Note: the PDK is modified. The flow below ran on ASAP7 with modified .lib files, in which the cells' delays, pin capacitances and power were randomly rescaled. The results are therefore not those of the original ASAP7. The other PDK files (.lef, .gds, wire RC) are unchanged.

**src/rtl/mux_stream_nto1_pkg.sv**
```systemverilog
// Shared constants and helpers for the N-to-1 registered stream multiplexer.
package mux_stream_nto1_pkg;

    localparam int MODE_SELECT = 0;
    localparam int MODE_RR     = 1;

    // ceil(log2(n)), never less than 1 so a select port always has a bit.
    function automatic int clog2_min1(input int n);
        int r;
        r = 0;
        for (int i = 0; i < 31; i++) begin
            if ((1 << i) < n) r = i + 1;
        end
        return (r < 1) ? 1 : r;
    endfunction

endpackage

```
**src/rtl/mux_stream_nto1_rr_arbiter.sv**
```systemverilog
// Combinational round-robin arbiter: searches from ptr+1 upward with wrap and
// returns the one-hot grant, its index and the pointer to use next cycle.
module mux_stream_nto1_rr_arbiter
    import mux_stream_nto1_pkg::*;
#(
    parameter  int N     = 4,
    localparam int SEL_W = clog2_min1(N)
) (
    input  logic [N-1:0]     i_req,
    input  logic [SEL_W-1:0] i_ptr,
    input  logic             i_advance,
    output logic [N-1:0]     o_grant,
    output logic [SEL_W-1:0] o_idx,
    output logic [SEL_W-1:0] o_ptr_nxt
);

    logic             w_found;
    logic [SEL_W-1:0] w_c;

    always_comb begin
        o_grant = '0;
        o_idx   = '0;
        w_found = 1'b0;
        w_c     = '0;
        for (int k = 1; k <= N; k++) begin
            w_c = SEL_W'((32'(i_ptr) + 32'(k)) % 32'(N));
            if (!w_found && i_req[w_c]) begin
                w_found    = 1'b1;
                o_grant[w_c] = 1'b1;
                o_idx      = w_c;
            end
        end
    end

    assign o_ptr_nxt = i_advance ? o_idx : i_ptr;

endmodule

```
**src/rtl/mux_stream_nto1.sv**
```systemverilog
// N-input registered stream mux with valid/ready on every channel; grant is
// either Sel-driven or round-robin, and the output is a single pipeline stage.
module mux_stream_nto1
    import mux_stream_nto1_pkg::*;
#(
    parameter  int WIDTH  = 32,
    parameter  int NUM_IN = 4,
    parameter  int MODE   = MODE_SELECT,
    localparam int SEL_W  = clog2_min1(NUM_IN)
) (
    input  logic                    Clk,
    input  logic                    Reset_n,
    input  logic [NUM_IN*WIDTH-1:0] InData,
    input  logic [NUM_IN-1:0]       InValid,
    output logic [NUM_IN-1:0]       InReady,
    input  logic [SEL_W-1:0]        Sel,
    output logic [WIDTH-1:0]        OutData,
    output logic                    OutValid,
    input  logic                    OutReady,
    output logic [SEL_W-1:0]        OutSrc,
    output logic                    SelErr,
    output logic [15:0]             XferCount
);

    logic              w_load;
    logic              w_any;
    logic              w_accept;
    logic              w_sel_bad;
    logic [NUM_IN-1:0] w_grant;
    logic [SEL_W-1:0]  w_idx;
    logic [WIDTH-1:0]  w_data;

    logic              r_out_valid;
    logic [WIDTH-1:0]  r_out_data;
    logic [SEL_W-1:0]  r_out_src;
    logic              r_sel_err;
    logic [15:0]       r_xfer_cnt;

    assign w_load    = !r_out_valid || OutReady;
    assign w_any     = |w_grant;
    assign w_accept  = w_load && w_any;
    assign w_sel_bad = (MODE == MODE_SELECT) && (32'(Sel) >= 32'(NUM_IN));

    generate
        if (MODE == MODE_RR) begin : g_rr
            logic [SEL_W-1:0] r_ptr;
            logic [SEL_W-1:0] w_ptr_nxt;

            mux_stream_nto1_rr_arbiter #(.N(NUM_IN)) u_arb (
                .i_req     (InValid),
                .i_ptr     (r_ptr),
                .i_advance (w_accept),
                .o_grant   (w_grant),
                .o_idx     (w_idx),
                .o_ptr_nxt (w_ptr_nxt)
            );

            // Starting at NUM_IN-1 makes channel 0 the first in line after reset.
            always_ff @(posedge Clk or negedge Reset_n) begin
                if (!Reset_n) r_ptr <= SEL_W'(NUM_IN - 1);
                else          r_ptr <= w_ptr_nxt;
            end
        end else begin : g_sel
            always_comb begin
                w_grant = '0;
                for (int i = 0; i < NUM_IN; i++) begin
                    w_grant[i] = (Sel == SEL_W'(i)) && InValid[i];
                end
            end
            assign w_idx = Sel;
        end
    endgenerate

    // AND-OR select keeps an out-of-range Sel from ever indexing past InData.
    always_comb begin
        w_data = '0;
        for (int i = 0; i < NUM_IN; i++) begin
            if (w_grant[i]) w_data = w_data | InData[i*WIDTH +: WIDTH];
        end
    end

    assign InReady = w_load ? w_grant : '0;

    always_ff @(posedge Clk or negedge Reset_n) begin
        if (!Reset_n) begin
            r_out_valid <= 1'b0;
            r_out_data  <= '0;
            r_out_src   <= '0;
            r_sel_err   <= 1'b0;
            r_xfer_cnt  <= '0;
        end else begin
            if (w_load) r_out_valid <= w_any;
            if (w_accept) begin
                r_out_data <= w_data;
                r_out_src  <= w_idx;
            end
            if (w_sel_bad && |InValid) r_sel_err <= 1'b1;
            if (r_out_valid && OutReady) r_xfer_cnt <= r_xfer_cnt + 16'd1;
        end
    end

    assign OutData   = r_out_data;
    assign OutValid  = r_out_valid;
    assign OutSrc    = r_out_src;
    assign SelErr    = r_sel_err;
    assign XferCount = r_xfer_cnt;

endmodule

```
**config.mk**
```make
export PLATFORM = asap7
export DESIGN_NAME = mux_stream_nto1
export DESIGN_NICKNAME = d
export VERILOG_FILES = /design/src/rtl/mux_stream_nto1_pkg.sv /design/src/rtl/mux_stream_nto1_rr_arbiter.sv /design/src/rtl/mux_stream_nto1.sv
export SDC_FILE = /design/constraint.sdc
export NUM_CORES = 1
export LEC_CHECK = 0
export BUFFER_PORTS_ARGS = -buffer_cell BUFx3_ASAP7_75t_R
export CAP_MARGIN = 20
export CELL_PAD_IN_SITES_DETAIL_PLACEMENT = 1
export CELL_PAD_IN_SITES_GLOBAL_PLACEMENT = 1
export CORE_MARGIN = 1.5
export CORE_UTILIZATION = 39
export CORNER = TC
export CTS_BUF_LIST = BUFx4_ASAP7_75t_R
export CTS_CLUSTER_SIZE = 28
export DETAILED_ROUTE_END_ITERATION = 10
export MAX_ROUTING_LAYER = M5
export PLACE_DENSITY = 0.81
export SYNTH_ARGS = -nofsm -noshare
export SYNTH_HDL_FRONTEND = slang
export SYNTH_SLANG_ARGS = --single-unit
export TC_NLDM_LIB_FILES = /design/modified/asap7sc7p5t_AO_RVT_TT_nldm_211120.lib /design/modified/asap7sc7p5t_INVBUF_RVT_TT_nldm_220122.lib /design/modified/asap7sc7p5t_OA_RVT_TT_nldm_211120.lib /design/modified/asap7sc7p5t_SIMPLE_RVT_TT_nldm_211120.lib /design/modified/asap7sc7p5t_SEQ_RVT_TT_nldm_220123.lib
```
**constraint.sdc**
```tcl
# times in ps, capacitances in fF
create_clock -name Clk -period 760 [get_ports Clk]
set_input_delay 228 -clock Clk [delete_from_list [all_inputs] [get_ports Clk]]
set_output_delay 228 -clock Clk [all_outputs]
set_load 2 [all_outputs]
```
**asap7_excerpts/config.mk**
```make
# Some lines of asap7/config.mk
# A value set with ?= is a default, which the design's own settings replace.
export DONT_USE_CELLS          = *x1p*_ASAP7* *xp*_ASAP7*
export DONT_USE_CELLS          += SDF* ICG*
export MIN_ROUTING_LAYER       ?= M2
export MIN_CLK_ROUTING_LAYER   ?= M4
export MAX_ROUTING_LAYER       ?= M7
```
**asap7_excerpts/tech.lef**
```lef
# Some lines of asap7/lef/asap7_tech_1x_201209.lef
LAYER M1
  TYPE ROUTING ;
  DIRECTION VERTICAL ;
  PITCH 0.036 ;
  WIDTH 0.018 ;
END M1
LAYER M2
  TYPE ROUTING ;
  DIRECTION HORIZONTAL ;
  WIDTH 0.018 ;
  PITCH 0.045 0.036 ;
END M2
LAYER M3
  TYPE ROUTING ;
  DIRECTION VERTICAL ;
  PITCH 0.036 ;
  WIDTH 0.018 ;
END M3
LAYER M4
  TYPE ROUTING ;
  DIRECTION HORIZONTAL ;
  PITCH 0.048 ;
  WIDTH 0.024 ;
END M4
LAYER M5
  TYPE ROUTING ;
  DIRECTION VERTICAL ;
  PITCH 0.048 ;
  WIDTH 0.024 ;
END M5
LAYER M6
  TYPE ROUTING ;
  DIRECTION HORIZONTAL ;
  PITCH 0.064 ;
  WIDTH 0.032 ;
END M6
LAYER M7
  TYPE ROUTING ;
  DIRECTION VERTICAL ;
  PITCH 0.064 ;
  WIDTH 0.032 ;
  TYPE ROUTING ;
  DIRECTION VERTICAL ;
END M7
# Some lines of asap7/lef/asap7sc7p5t_28_R_1x_220121a.lef
SITE asap7sc7p5t
  CLASS CORE ;
  SIZE 0.054 BY 0.270 ;
END asap7sc7p5t
```
**asap7_excerpts/setRC.tcl**
```tcl
# Some lines of asap7/setRC.tcl
# kohm/um and fF/um, for estimates until the routed wires are extracted.
set_layer_rc -layer M2 -resistance 4.62311E-02 -capacitance 1.84542E-01
set_layer_rc -layer M3 -resistance 3.63251E-02 -capacitance 1.53955E-01
set_layer_rc -layer M4 -resistance 2.03083E-02 -capacitance 1.89434E-01
set_layer_rc -layer M5 -resistance 1.93005E-02 -capacitance 1.71593E-01
set_layer_rc -layer M6 -resistance 1.18619E-02 -capacitance 1.76146E-01
set_layer_rc -layer M7 -resistance 1.25311E-02 -capacitance 1.47030E-01
set_wire_rc -signal -resistance 3.23151E-02 -capacitance 1.73323E-01
set_wire_rc -clock -resistance 5.13971E-02 -capacitance 1.44549E-01
```
**asap7_excerpts/modified/cells.lib**
```liberty
/* modified .lib (not the original values) */
/* An excerpt, not the whole library; the values are the modified ones that the flow read. Cells:
   for some kinds of gate, the type with the most instances after synthesis of run 1. It also covers
   part of the worst setup path after layout of run 1. Delay tables are given for some arcs of that
   path, cut to the rows and columns near its slews and loads. The other tables are samples, cut to
   their first index points. Units and nominal conditions, the same in each file, are given once.
   Everything else is left out. */
/* /design/modified/asap7sc7p5t_AO_RVT_TT_nldm_211120.lib (modified) */
library (asap7sc7p5t_AO_RVT_TT_nldm_211120) {
  delay_model : table_lookup;
  capacitive_load_unit (1,ff);
  leakage_power_unit : "1pW";
  time_unit : "1ps";
  voltage_unit : "1V";
  nom_voltage : 0.7;
  lu_table_template (delay_template_7x7_x1) {
    variable_1 : input_net_transition;
    variable_2 : total_output_net_capacitance;
  }
  power_lut_template (power_template_7x7_x1) {
    variable_1 : input_transition_time;
    variable_2 : total_output_net_capacitance;
  }
  cell (AOI221x1_ASAP7_75t_R) {
    area : 0.20412;
    leakage_power () {
      value : 260.07;
    }
    pin (Y) {
      direction : output;
      function : "(!A1 * !B1 * !C) + (!A1 * !B2 * !C) + (!A2 * !B1 * !C) + (!A2 * !B2 * !C)";
      timing () {
        related_pin : "A1";
        timing_sense : negative_unate;
        timing_type : combinational;
        cell_rise (delay_template_7x7_x1) {
          index_1 ("5, 10");
          index_2 ("0.72, 1.44");
          values ( \
            "25.7437, 33.4643", \
            "28.1121, 35.8968" \
          );
        }
      }
      internal_power () {
        related_pin : "C";
        when : "(!A1 * !A2 * !B1 * !B2)";
        rise_power (power_template_7x7_x1) {
          index_1 ("5, 10, 20");
          index_2 ("0.72, 1.44, 2.88");
          values ( \
            "0.185674, 0.188447, 0.189275", \
            "0.181653, 0.183031, 0.184007", \
            "0.178522, 0.180664, 0.183449" \
          );
        }
      }
    }
    pin (A1) {
      direction : input;
      capacitance : 1.2793;
    }
    pin (A2) {
      direction : input;
      capacitance : 1.21142;
    }
    pin (B1) {
      direction : input;
      capacitance : 1.27884;
    }
    pin (B2) {
      direction : input;
      capacitance : 1.2196;
    }
    pin (C) {
      direction : input;
      capacitance : 1.26042;
    }
  }
}
/* /design/modified/asap7sc7p5t_INVBUF_RVT_TT_nldm_220122.lib (modified) */
library (asap7sc7p5t_INVBUF_RVT_TT_nldm_211120) {
  lu_table_template (delay_template_7x7_x1) {
    variable_1 : input_net_transition;
    variable_2 : total_output_net_capacitance;
  }
  cell (BUFx2_ASAP7_75t_R) {
    area : 0.0729;
    leakage_power () {
      value : 203.275;
    }
    pin (Y) {
      direction : output;
      function : "A";
    }
    pin (A) {
      direction : input;
      capacitance : 0.710591;
    }
  }
  cell (BUFx3_ASAP7_75t_R) {
    area : 0.08748;
    pin (Y) {
      direction : output;
      function : "A";
      timing () {
        related_pin : "A";
        timing_sense : positive_unate;
        timing_type : combinational;
        cell_rise (delay_template_7x7_x1) {
          index_1 ("20, 40, 80");
          index_2 ("1.44, 2.88");
          values ( \
            "36.5147, 40.7594", \
            "45.8725, 50.2435", \
            "58.5031, 63.112" \
          );
        }
        cell_fall (delay_template_7x7_x1) {
          index_1 ("5, 10");
          index_2 ("11.52, 23.04");
          values ( \
            "52.403, 75.117", \
            "55.4832, 78.2115" \
          );
        }
      }
    }
    pin (A) {
      direction : input;
      capacitance : 0.837355;
    }
  }
  cell (INVx1_ASAP7_75t_R) {
    area : 0.04374;
    leakage_power () {
      value : 87.4815;
    }
    pin (Y) {
      direction : output;
      function : "!A";
    }
    pin (A) {
      direction : input;
      capacitance : 0.812106;
    }
  }
  cell (INVx4_ASAP7_75t_R) {
    area : 0.08748;
    pin (Y) {
      direction : output;
      function : "!A";
      timing () {
        related_pin : "A";
        timing_sense : negative_unate;
        timing_type : combinational;
        cell_rise (delay_template_7x7_x1) {
          index_1 ("40, 80");
          index_2 ("23.04, 46.08");
          values ( \
            "51.3125, 80.4987", \
            "69.1944, 99.5944" \
          );
        }
      }
    }
    pin (A) {
      direction : input;
      capacitance : 3.06075;
    }
  }
}
/* /design/modified/asap7sc7p5t_OA_RVT_TT_nldm_211120.lib (modified) */
library (asap7sc7p5t_OA_RVT_TT_nldm_211120) {
  lu_table_template (delay_template_7x7_x1) {
    variable_1 : input_net_transition;
    variable_2 : total_output_net_capacitance;
  }
  cell (OAI21x1_ASAP7_75t_R) {
    area : 0.11664;
    leakage_power () {
      value : 187.714;
    }
    pin (Y) {
      direction : output;
      function : "(!A1 * !A2) + (!B)";
      timing () {
        related_pin : "A1";
        timing_sense : negative_unate;
        timing_type : combinational;
        cell_rise (delay_template_7x7_x1) {
          index_1 ("5, 10, 20");
          index_2 ("0.72, 1.44");
          values ( \
            "19.8367, 25.3083", \
            "22.7493, 28.2758", \
            "28.7908, 34.6042" \
          );
        }
      }
    }
    pin (A1) {
      direction : input;
      capacitance : 1.44612;
    }
    pin (A2) {
      direction : input;
      capacitance : 1.23825;
    }
    pin (B) {
      direction : input;
      capacitance : 1.6259;
    }
  }
}
/* /design/modified/asap7sc7p5t_SIMPLE_RVT_TT_nldm_211120.lib (modified) */
library (asap7sc7p5t_SIMPLE_RVT_TT_nldm_211120) {
  lu_table_template (delay_template_7x7_x1) {
    variable_1 : input_net_transition;
    variable_2 : total_output_net_capacitance;
  }
  power_lut_template (power_template_7x7_x1) {
    variable_1 : input_transition_time;
    variable_2 : total_output_net_capacitance;
  }
  cell (AND2x2_ASAP7_75t_R) {
    area : 0.08748;
    leakage_power () {
      value : 359.486;
    }
    pin (Y) {
      direction : output;
      function : "(A * B)";
      internal_power () {
        related_pin : "B";
        rise_power (power_template_7x7_x1) {
          index_1 ("5, 10, 20");
          index_2 ("1.44, 2.88");
          values ( \
            "0.220622, 0.23061", \
            "0.216361, 0.226239", \
            "0.208685, 0.214418" \
          );
        }
      }
    }
    pin (A) {
      direction : input;
      capacitance : 0.657323;
    }
    pin (B) {
      direction : input;
      capacitance : 0.715798;
    }
  }
  cell (AND4x1_ASAP7_75t_R) {
    area : 0.10206;
    pin (Y) {
      direction : output;
      function : "(A * B * C * D)";
      timing () {
        related_pin : "B";
        timing_sense : positive_unate;
        timing_type : combinational;
        cell_rise (delay_template_7x7_x1) {
          index_1 ("40, 80, 160");
          index_2 ("1.44, 2.88, 5.76");
          values ( \
            "44.6087, 52.2897, 66.1361", \
            "51.8939, 59.9875, 74.0574", \
            "62.2942, 70.4311, 84.5657" \
          );
        }
      }
    }
    pin (A) {
      direction : input;
      capacitance : 0.808683;
    }
    pin (B) {
      direction : input;
      capacitance : 0.751429;
    }
    pin (C) {
      direction : input;
      capacitance : 0.747053;
    }
    pin (D) {
      direction : input;
      capacitance : 0.772179;
    }
  }
  cell (NOR2x1_ASAP7_75t_R) {
    area : 0.08748;
    leakage_power () {
      value : 159.202;
    }
    pin (Y) {
      direction : output;
      function : "(!A * !B)";
      timing () {
        related_pin : "A";
        timing_sense : negative_unate;
        timing_type : combinational;
        cell_rise (delay_template_7x7_x1) {
          index_1 ("5, 10, 20");
          index_2 ("0.72, 1.44");
          values ( \
            "15.0987, 19.6631", \
            "17.5449, 22.1452", \
            "21.4286, 26.5476" \
          );
        }
      }
    }
    pin (A) {
      direction : input;
      capacitance : 1.16158;
    }
    pin (B) {
      direction : input;
      capacitance : 1.17993;
    }
  }
  cell (OR5x1_ASAP7_75t_R) {
    area : 0.11664;
    leakage_power () {
      value : 122.915;
    }
    pin (Y) {
      direction : output;
      function : "(A) + (B) + (C) + (D) + (E)";
      timing () {
        related_pin : "A";
        timing_sense : positive_unate;
        timing_type : combinational;
        cell_rise (delay_template_7x7_x1) {
          index_1 ("5, 10, 20");
          index_2 ("0.72, 1.44");
          values ( \
            "21.5037, 25.7114", \
            "23.7548, 27.9292", \
            "28.0572, 32.2005" \
          );
        }
      }
    }
    pin (A) {
      direction : input;
      capacitance : 0.774992;
    }
    pin (B) {
      direction : input;
      capacitance : 0.7045;
    }
    pin (C) {
      direction : input;
      capacitance : 0.702009;
    }
    pin (D) {
      direction : input;
      capacitance : 0.702954;
    }
    pin (E) {
      direction : input;
      capacitance : 0.758916;
    }
  }
  cell (TIEHIx1_ASAP7_75t_R) {
    area : 0.04374;
    leakage_power () {
      value : 1.3854;
    }
    pin (H) {
      direction : output;
      function : "1";
    }
  }
  cell (XNOR2x2_ASAP7_75t_R) {
    area : 0.16038;
    leakage_power () {
      value : 534.574;
    }
    pin (Y) {
      direction : output;
      function : "(A * B) + (!A * !B)";
      timing () {
        related_pin : "A";
        timing_sense : positive_unate;
        timing_type : combinational;
        when : "B";
        cell_rise (delay_template_7x7_x1) {
          index_1 ("5, 10");
          index_2 ("1.44, 2.88, 5.76");
          values ( \
            "39.3256, 45.9624, 57.3598", \
            "41.3991, 48.035, 59.4347" \
          );
        }
      }
    }
    pin (A) {
      direction : input;
      capacitance : 1.18664;
    }
    pin (B) {
      direction : input;
      capacitance : 1.14722;
    }
  }
}
/* /design/modified/asap7sc7p5t_SEQ_RVT_TT_nldm_220123.lib (modified) */
library (asap7sc7p5t_SEQ_RVT_TT_nldm_220123) {
  lu_table_template (delay_template_7x7) {
    variable_1 : input_net_transition;
    variable_2 : total_output_net_capacitance;
  }
  power_lut_template (passive_power_template_7x1) {
    variable_1 : input_transition_time;
  }
  cell (DFFASRHQNx1_ASAP7_75t_R) {
    area : 0.37908;
    leakage_power () {
      value : 626.164;
    }
    pin (QN) {
      direction : output;
      function : "IQN";
      timing () {
        related_pin : "CLK";
        timing_sense : non_unate;
        timing_type : rising_edge;
        cell_rise (delay_template_7x7) {
          index_1 ("5, 10");
          index_2 ("0.72, 1.44, 2.88");
          values ( \
            "76.4161, 84.1442, 96.8524", \
            "78.9859, 86.7114, 99.4283" \
          );
        }
      }
    }
    pin (CLK) {
      direction : input;
      capacitance : 0.513818;
      internal_power () {
        when : "(!D * !RESETN * !SETN * !QN)";
        rise_power (passive_power_template_7x1) {
          index_1 ("5, 10");
          values ( \
            "0.232302, 0.229774" \
          );
        }
      }
    }
    pin (D) {
      direction : input;
      capacitance : 0.623464;
    }
    pin (RESETN) {
      direction : input;
      capacitance : 0.821167;
    }
    pin (SETN) {
      direction : input;
      capacitance : 1.19819;
    }
    ff (IQN,IQNN) {
      clear : "!SETN";
      clocked_on : "CLK";
      next_state : "!D";
      preset : "!RESETN";
    }
  }
}
```
(results with the modified .lib)
; Cells and area after synthesis of run 1, for the excerpt's cell types
[synth_cell_usage]
columns = lib_cell, count, total_area_um2
row1 = AND2x2, 66, 5.774
row2 = INVx1, 52, 2.274
row3 = DFFASRHQNx1, 51, 19.333
row4 = AOI221x1, 49, 10.002
row5 = OR5x1, 35, 4.082
row6 = BUFx2, 35, 2.552
row7 = OAI21x1, 33, 3.849
row8 = XNOR2x2, 14, 2.245
row9 = AND4x1, 3, 0.306
row10 = NOR2x1, 3, 0.262
row11 = BUFx3, 2, 0.175
row12 = INVx4, 1, 0.087
row13 = TIEHIx1, 1, 0.044
row14 = other types (14), 70, 8.763
row15 = total, 415, 59.749

; Slew, load and delay along the final worst setup path of run 1
; With extracted wires. A load is pins plus wire; the timer also models wire resistance, so a delay can differ from the table's value at that load.
[layout_path_start]
kind = input to output
port_arrival_ps = 228.0
[layout_path_arcs]
columns = lib_cell, arc, edges, input_wire_delay_ps, input_transition_ps, output_load_fF, cell_delay_ps, t_out_ps
row1 = BUFx3, A->Y, fall->fall, 0.1, 0.2, 13.60, 52.1, 280.2
row2 = INVx4, A->Y, fall->rise, 3.0, 67.1, 29.30, 68.8, 351.9
row3 = AND4x1, B->Y, rise->rise, 3.8, 103.8, 1.68, 56.2, 411.9
row4 = BUFx3, A->Y, rise->rise, 0.3, 27.7, 2.22, 42.4, 454.6
[layout_path_end]
arrival_ps = 454.8
required_time_ps = 532.0
path_slack_ps = 77.2

(results with the modified .lib)
==> results.cfg, run 1 <==
[clock_network]
cts_setup_buffers = 0
clk_path_buf_depth = 2
cts_tree = built
clkTransAtPathRegs_ps = 53
numCtsBuffers = 5
root_buffer = BUFx4
htreeDepth = 2
post_cts_resized = 0
clk_latency_ps = 117
cts.sinks = 51
cts_hold_buf = 0

[critical_path]
cp_common_cell = BUFx3
path_max_fanout = 21
cp_slowest_cell = INVx4
arrival_ps = 455
path_cells = BUFx3, INVx4, AND4x1, BUFx3
critPathKind = in2out
cp-start-kind = input port
max_stage_delay_ps = 69
crit_path_end_kind = output port
required_ps = 532
reg2regPathDepth = 4

[yosys]
postSynthCellCount = 415
synth_xor_xnor_area_share_pct = 3.76
yosys.area_share.simple_pct = 23.5
syn_avg_cell_area_um2 = 0.144
syn_area_um2 = 59.7
synth_seq_cells = 51
synth.distinct_cells = 27
yosysWarnings = 1
synth_seq_area_share_pct = 32.4
synth_comb_area_leader = compound AO/OA/AOI/OAI gates
synth-compound-area-share_pct = 29.5
synthAdderAreaFrac_pct = 0

[route]
drtPass1Iterations = 3
drt-total-wl_mm = 1.82
avgViaCountPerCell = 7.01
ant_nets = 0
drt_iter0_drc = 160
wire_per_inst_um = 2.50
vias = 5104
drc = 0

[run_status]
status = completed

[timing]
worstMarginPinSlew_ps = 265
skew_ps = 7.63
fin_setup_tns_ps = 0
setup_viol = 0
max_freq_mhz = 1460
finalCriticalPeriod_ps = 683
slew_headroom_pct = 17.3
hold_viol_final = 0
slew_violations = 0
period_share_pct = 89.8
rsz0062_at_grt = no

[global_route]
grt_pass1_wl_mm = 2.76
grt_pass1_vias = 5144
track_usage_pct = 12.2
grt_max_degree = 36
overflow = 0

[min_path]
hold_path_depth = 1
hold_path_class = reg2reg

[final_layout]
area_delta_synth_final_pct = 33.6
nets = 774
drive_gt1_share_pct = 48.1
diodes = 0
postLayoutCoreUtil_pct = 53.3
final_cell_count_no_fill = 728

[die]
ios = 193
fp-row-count = 45
die_area_um2 = 236
die_x_um = 15.4
fp.dieH_um = 15.4
core_um2 = 150
start_util_pct = 39.9

[pwr]
total_power_mw = 0.319
leakage_nw = 100
powerDensity_mw_per_mm2 = 3990
ir_worst_vdd_v = 0.00109

[placed_design]
port_buffers = 191
gp_congestion = 0.603
dpl.hpwl_mm = 1.52
placed_cells = 720

[flow_run]
maxCapViolCount = 0
## kinds of logic (layout without fill, tap and decap cells)
| kind of cell | count (synthesis) | count (layout) |
|---|---|---|
| simple gates | 145 | 145 |
| flops | 51 | 51 |
| other cells | 2 | 52 |
| xor+xnor | 14 | 14 |
| buf+inv | 98 | 271 |
| compound gates | 105 | 105 |
## cells in the final DEF (no fill, tap or decap), drive strengths merged, types with 4 or more instances in the layout
cell type / n
BUF: 214
OAI21: 33
XNOR2: 14
AOI211: 17
AOI221: 49
DFFASRHQN: 51
AO21: 4
AND3: 19
OR3: 7
TIEHI: 51
AND2: 69
OR5: 35
INV: 57
OR4: 6
NOR2: 4
## metrics by stage
step	setup WS [ps]	hold WS (ps)	instance area (um2)
floorplan	68.4	96.0	61.9
global placement	63.6	98.6	79.1
detailed placement	53.2	99.8	79.1
CTS	79.1	97.8	79.8
global route	72.9	100	79.8
finish	77.2	96.4	79.8
## critical path: cells and delay by family
| family | cells | cell delay (ps) |
|---|---|---|
| buffers and inverters | 3 | 163 |
| and+or+nand+nor | 1 | 56 |
## metal layers
metal  part of all wire (%)  routed length, um  global-route usage, %
M2                       36                656                   20.3
M3                       46                840                   18.4
M4                       10                183                   3.33
M5                      7.7                140                   3.84
M6                        0                  0                      -
M7                        0                  0                      -
## where the power goes
part           switching [mW]  leakage (nW)  total [mW]  internal, mW
Clock                  0.0291          1.24      0.0469        0.0177
Sequential             0.0244          19.0       0.105        0.0808
Combinational          0.0770          79.8       0.167        0.0895
## state kept, by name, summed over array words and instances, names as in the netlist
register,flops
OutData,32
XferCount,16
OutSrc,2
OutValid,1
## synth_stat cells, drive strengths merged
library cell  number  area share (%)
XNOR2             14             3.8
OR5               35             6.8
TIELO              1           0.073
AND4               3            0.51
INV               54             4.1
NOR2               4            0.68
OR3                7             1.0
OR4                6             1.0
DFFASRHQN         51              32
AND3              19             2.8
OAI21             33             6.4
BUF               44             6.6
TIEHI              1           0.073
AND2              69              10
AOI211            17             5.0
AO21               4            0.59
OR2                2            0.29
AOI221            49              17
AO211              2            0.78
## area by class of cell
class	instances	area, um2
repair buffers	209	18.5
inverters	54	2.43
clock inverters	3	0.204
tie cells	52	2.27
well taps	90	2.62
fillers	1043	69.8
clock buffers	5	0.510
multi-input cells	264	34.0
flip-flops and latches	51	19.3
## path summary, 6_finish.rpt
kind	from	to	slack (ps)
worst max-delay path	Sel[0]	InReady[0]	77
worst min-delay path	OutData[6]	OutData[6]	96
worst max register to register	XferCount[3]	XferCount[13]	285
worst min register to register	OutData[6]	OutData[6]	96
max in group asynchronous	Reset_n	OutData[17]	455
min in group asynchronous	Reset_n	XferCount[13]	121
No activity file was read; power rests on OpenSTA's default activity.
==> inputs of run 2 (changes only) <==
CORE_MARGIN = 1.2   (was 1.5)
(results with the modified .lib)
==> results.cfg, run 2 (same netlist as run 1, synthesis figures left out) <==
[run_status]
status = completed

[timing]
max_freq_mhz = 1440
slew_violations = 0
slew_headroom_pct = 14.7
fin_setup_tns_ps = 0
finalCriticalPeriod_ps = 694
period_share_pct = 91.3
rsz0062_at_grt = no
worstMarginPinSlew_ps = 273
fin_hold_ws_ps = 96.8
setup_viol = 0
hold_viol_final = 0
skew_ps = 8.89

[die]
fp.dieH_um = 14.8
ios = 193
die_area_um2 = 218
die_x_um = 14.8
start_util_pct = 39.9
fp-row-count = 45
core_um2 = 150

[final_layout]
layout_common_cells = BUFx3, AND2x2, INVx1
layout.cells.most_common = BUFx3
fin_area_um2 = 79.4
diodes = 0
drive_gt1_share_pct = 47.7
largest_reg_flops = 32
num-fill-cells = 1057
postLayoutCoreUtil_pct = 53.1
nets = 769
area_delta_synth_final_pct = 32.9

[pwr]
ir_worst_vdd_v = 0.00120
p_int_mw = 0.188
swShare_pct = 41.4
seqPwrFrac_pct = 32.8
power_switching_mw = 0.133
powerDensity_mw_per_mm2 = 4050
power_frac_clock_pct = 15.8
leakage_nw = 99.3
comb_power_share_pct = 51.4

[critical_path]
crit_path_end_kind = output port
crit_end = InReady[0]
required_ps = 532
arrival_ps = 466
rr_startpoint = XferCount[3]
setup.worst_path.start = Sel[1]
reg2reg_to = XferCount[13]
path_max_fanout = 17
cp_common_cell = BUFx3
path_buf_inv = 3
max_stage_delay_ps = 79
path_delay_family = buffers and inverters
cp.depth = 4
cp_slowest_cell = INVx3
cp-start-kind = input port
r2r_setup_slack_ps = 280
critPathKind = in2out
reg2regPathDepth = 4
path_cells = BUFx3, INVx3, AND4x1, BUFx3

[route]
vias = 5258
drt-total-wl_mm = 1.81
drc = 0
drt_iter0_drc = 146
wire_per_inst_um = 2.50
avgViaCountPerCell = 7.27
ant_nets = 0
drtPass1Iterations = 4

[clock_network]
clk_latency_ps = 119
cts_tree = built
clk_path_buf_depth = 2
cts_hold_buf = 0
post_cts_resized = 0
htreeDepth = 2
cts_setup_buffers = 0
root_buffer = BUFx4
clkTransAtPathRegs_ps = 56
cts.sinks = 51
numCtsBuffers = 5

[flow_run]
maxCapViolCount = 0

[global_route]
grt_pass1_wl_mm = 2.68
track_usage_pct = 12.9
grt_max_degree = 36
grt_pass1_vias = 5132
overflow = 0

[placed_design]
dpl.hpwl_mm = 1.45
port_buffers = 191
dpl-instance-area_um2 = 78.6
gp_congestion = 0.667

[min_path]
hold_path_depth = 1
hold_path_class = reg2reg
run 2: cell count changes in the layout (fill, tap and decap cells not counted):
| cell | before | now |
|---|---|---|
| INVx3 | 3 | 1 |
| INVx4 | 1 | 2 |
| INVx5 | 0 | 2 |
| BUFx6f | 3 | 2 |
| BUFx3 | 206 | 202 |
| INVx2 | 1 | 0 |
run 2: worst min-delay path by stage:
| stage | start | to | slack, ps |
|---|---|---|---|
| 6_report | OutData[2] | OutData[2] | 97 |
| 3_5_place_dp | OutData[26] | OutData[26] | 99 |
| 2_1_floorplan | OutData[18] | OutData[18] | 96 |
| 5_1_grt | OutData[2] | OutData[2] | 100 |
| 4_1_cts | OutData[26] | OutData[26] | 97 |
| 3_3_place_gp | OutData[25] | OutData[25] | 99 |
run 2: stage by stage:
stage	cells	power (mW)	setup slack (ps)
6_report	723	0.322	65.8
5_1_grt	723	0.332	58.7
4_1_cts	723	0.323	67.1
3_5_place_dp	715	0.274	54.7
3_3_place_gp	715	0.271	63.6
2_1_floorplan	465	0.204	68.4
run 2: per-layer routing:
metal | routed length [um] | global-route usage (%) | vias to the layer above
M7 | 0 | - | -
M6 | 0 | - | 0
M5 | 148 | 4.64 | 0
M4 | 171 | 3.31 | 125
M3 | 870 | 20.5 | 384
M2 | 619 | 19.7 | 2852
M1 | - | - | 1897
run 2: area by class of cell:
type                       count  area [um2]  share of cell area [%]
multi-input combinational    264        34.0                    42.8
clock inverter                 3       0.292                   0.367
inverter                      54        2.43                    3.07
tie                           52        2.27                    2.87
tap                           90        2.62                    3.31
timing repair buffer         204        18.0                    22.6
sequential                    51        19.3                    24.4
clock buffer                   5       0.510                   0.643
run 2: worst register-to-register path: cells and delay by family, from the launching register on:
family        cells  stage delay, ps
xor+xnor          1              56
flops             1             155
simple gates      3             245
run 2: power groups by stage:
stage / sequential, mW / clock (mW) / combinational, mW
global route: 0.107 / 0.0536 / 0.172
detailed placement: 0.108 / 0 / 0.166
global placement: 0.107 / 0 / 0.164
finish: 0.106 / 0.0508 / 0.165
CTS: 0.106 / 0.0515 / 0.166
floorplan: 0.102 / 0 / 0.101
==> inputs of run 3 (changes only) <==
--- a/config.mk
+++ b/config.mk
@@ -11,2 +11,3 @@
 export CELL_PAD_IN_SITES_GLOBAL_PLACEMENT = 1
+export CORE_ASPECT_RATIO = 1.4
 export CORE_MARGIN = 1.2
--- a/constraint.sdc
+++ b/constraint.sdc
@@ -4,2 +4,2 @@
 set_output_delay 228 -clock Clk [all_outputs]
-set_load 2 [all_outputs]
+set_load 1 [all_outputs]
(results with the modified .lib)
==> results.cfg, run 3 (same netlist as run 1, synthesis figures left out) <==
[critical_path]
path_max_fanout = 20
required_ps = 532
crit_path_end_kind = output port
rr_startpoint = XferCount[3]
arrival_ps = 443
cp-start-kind = input port
critPathKind = in2out
setup.worst_path.start = Sel[0]
r2r_setup_slack_ps = 276

[die]
ios = 193
die_x_um = 12.9
fp.dieH_um = 17.0
fp-row-count = 53
die_area_um2 = 219
start_util_pct = 40.3
core_um2 = 148

[timing]
fin_setup_tns_ps = 0
period_share_pct = 88.3
slew_violations = 0
max_freq_mhz = 1490
slew_headroom_pct = 19.6
hold_viol_final = 0
skew_ps = 10.6
setup_viol = 0
worstMarginPinSlew_ps = 257
finalCriticalPeriod_ps = 671
rsz0062_at_grt = no

[final_layout]
layout_common_cells = BUFx3, AND2x2, INVx1
postLayoutCoreUtil_pct = 53.9
largest_reg_flops = 32
final_cell_count_no_fill = 741
fin_area_um2 = 80.0
drive_gt1_share_pct = 47.9
layout.cells.most_common = BUFx3
nets = 771
area_delta_synth_final_pct = 33.8
diodes = 0

[clock_network]
numCtsBuffers = 5
clkTransAtPathRegs_ps = 57
cts_hold_buf = 0
clk_latency_ps = 121
htreeDepth = 2
root_buffer = BUFx4
clk_path_buf_depth = 2
cts.sinks = 51
post_cts_resized = 0
cts_setup_buffers = 0
cts_tree = built

[route]
wire_per_inst_um = 2.46
drt-total-wl_mm = 1.82
drt_iter0_drc = 108
drtPass1Iterations = 4
vias = 5145
ant_nets = 0
avgViaCountPerCell = 6.94
wl_m3_um = 949
wl_m4_um = 162
drt-m2-wl_um = 574
drc = 0

[placed_design]
dpl.hpwl_mm = 1.51
placed_cells = 733
dpl-instance-area_um2 = 79.2
port_buffers = 191
gp_congestion = 0.681

[min_path]
worstHoldStart = OutData[25]
hold_path_class = reg2reg

[run_status]
status = completed

[global_route]
grt_max_degree = 35
grt_pass1_wl_mm = 2.82
grt_pass1_vias = 5346
track_usage_pct = 13.2
overflow = 0

[pwr]
leakage_nw = 99.4
powerDensity_mw_per_mm2 = 3890
ir_worst_vdd_v = 0.00175

[flow_run]
maxCapViolCount = 0
## run 3: changes by cell type in the layout (fill, tap and decap cells not counted)
cell   delta
BUFx3     +2
INVx4     -1
INVx5     -2
INVx3     +3
## run 3: worst paths after layout
path / to / cells past startpoint
setup / recovery: InReady[1] / 4
hold reg to reg: OutData[25] / 1
max in group asynchronous: OutData[16] / 2
min in group asynchronous: OutData[21] / 1
setup reg to reg: XferCount[13] / 4
hold / removal: OutData[25] / 1
## run 3: critical path, stage by stage
cell    delay (ps)
BUFx3           65
AND2x4          63
AND3x1          42
BUFx3           38
## run 3: stage by stage
stage                     total power [mW]  hold WS, ps  setup slack [ps]
after detailed placement             0.266         99.9              72.3
after global placement               0.264         99.0              81.7
after CTS                            0.313         98.0              88.1
final                                0.311         97.2              89.1
after global routing                 0.323          100              82.1
after floorplan                      0.196         96.0              74.0
## run 3: cell type report
type,instances,area (um2)
Tie cell,52,2.27
Tap cell,106,3.09
Fill cell,1076,68.4
Inverter,54,2.43
Sequential cell,51,19.3
Clock buffer,5,0.510
Clock inverter,3,0.219
Timing Repair Buffer,206,18.1
Multi-Input combinational cell,264,34.0
## run 3: where the power goes
part | internal [mW] | switching [mW]
Combinational | 0.0884 | 0.0688
Clock | 0.0180 | 0.0302
Sequential | 0.0808 | 0.0246
## run 3: per-layer routing
metal,track usage [%],up-vias,part of all wire (%)
M1,-,1901,-
M2,18.9,2767,32
M3,22.6,351,52
M4,3.49,126,8.9
M5,4.10,0,7.5
M6,-,0,0
M7,-,-,0
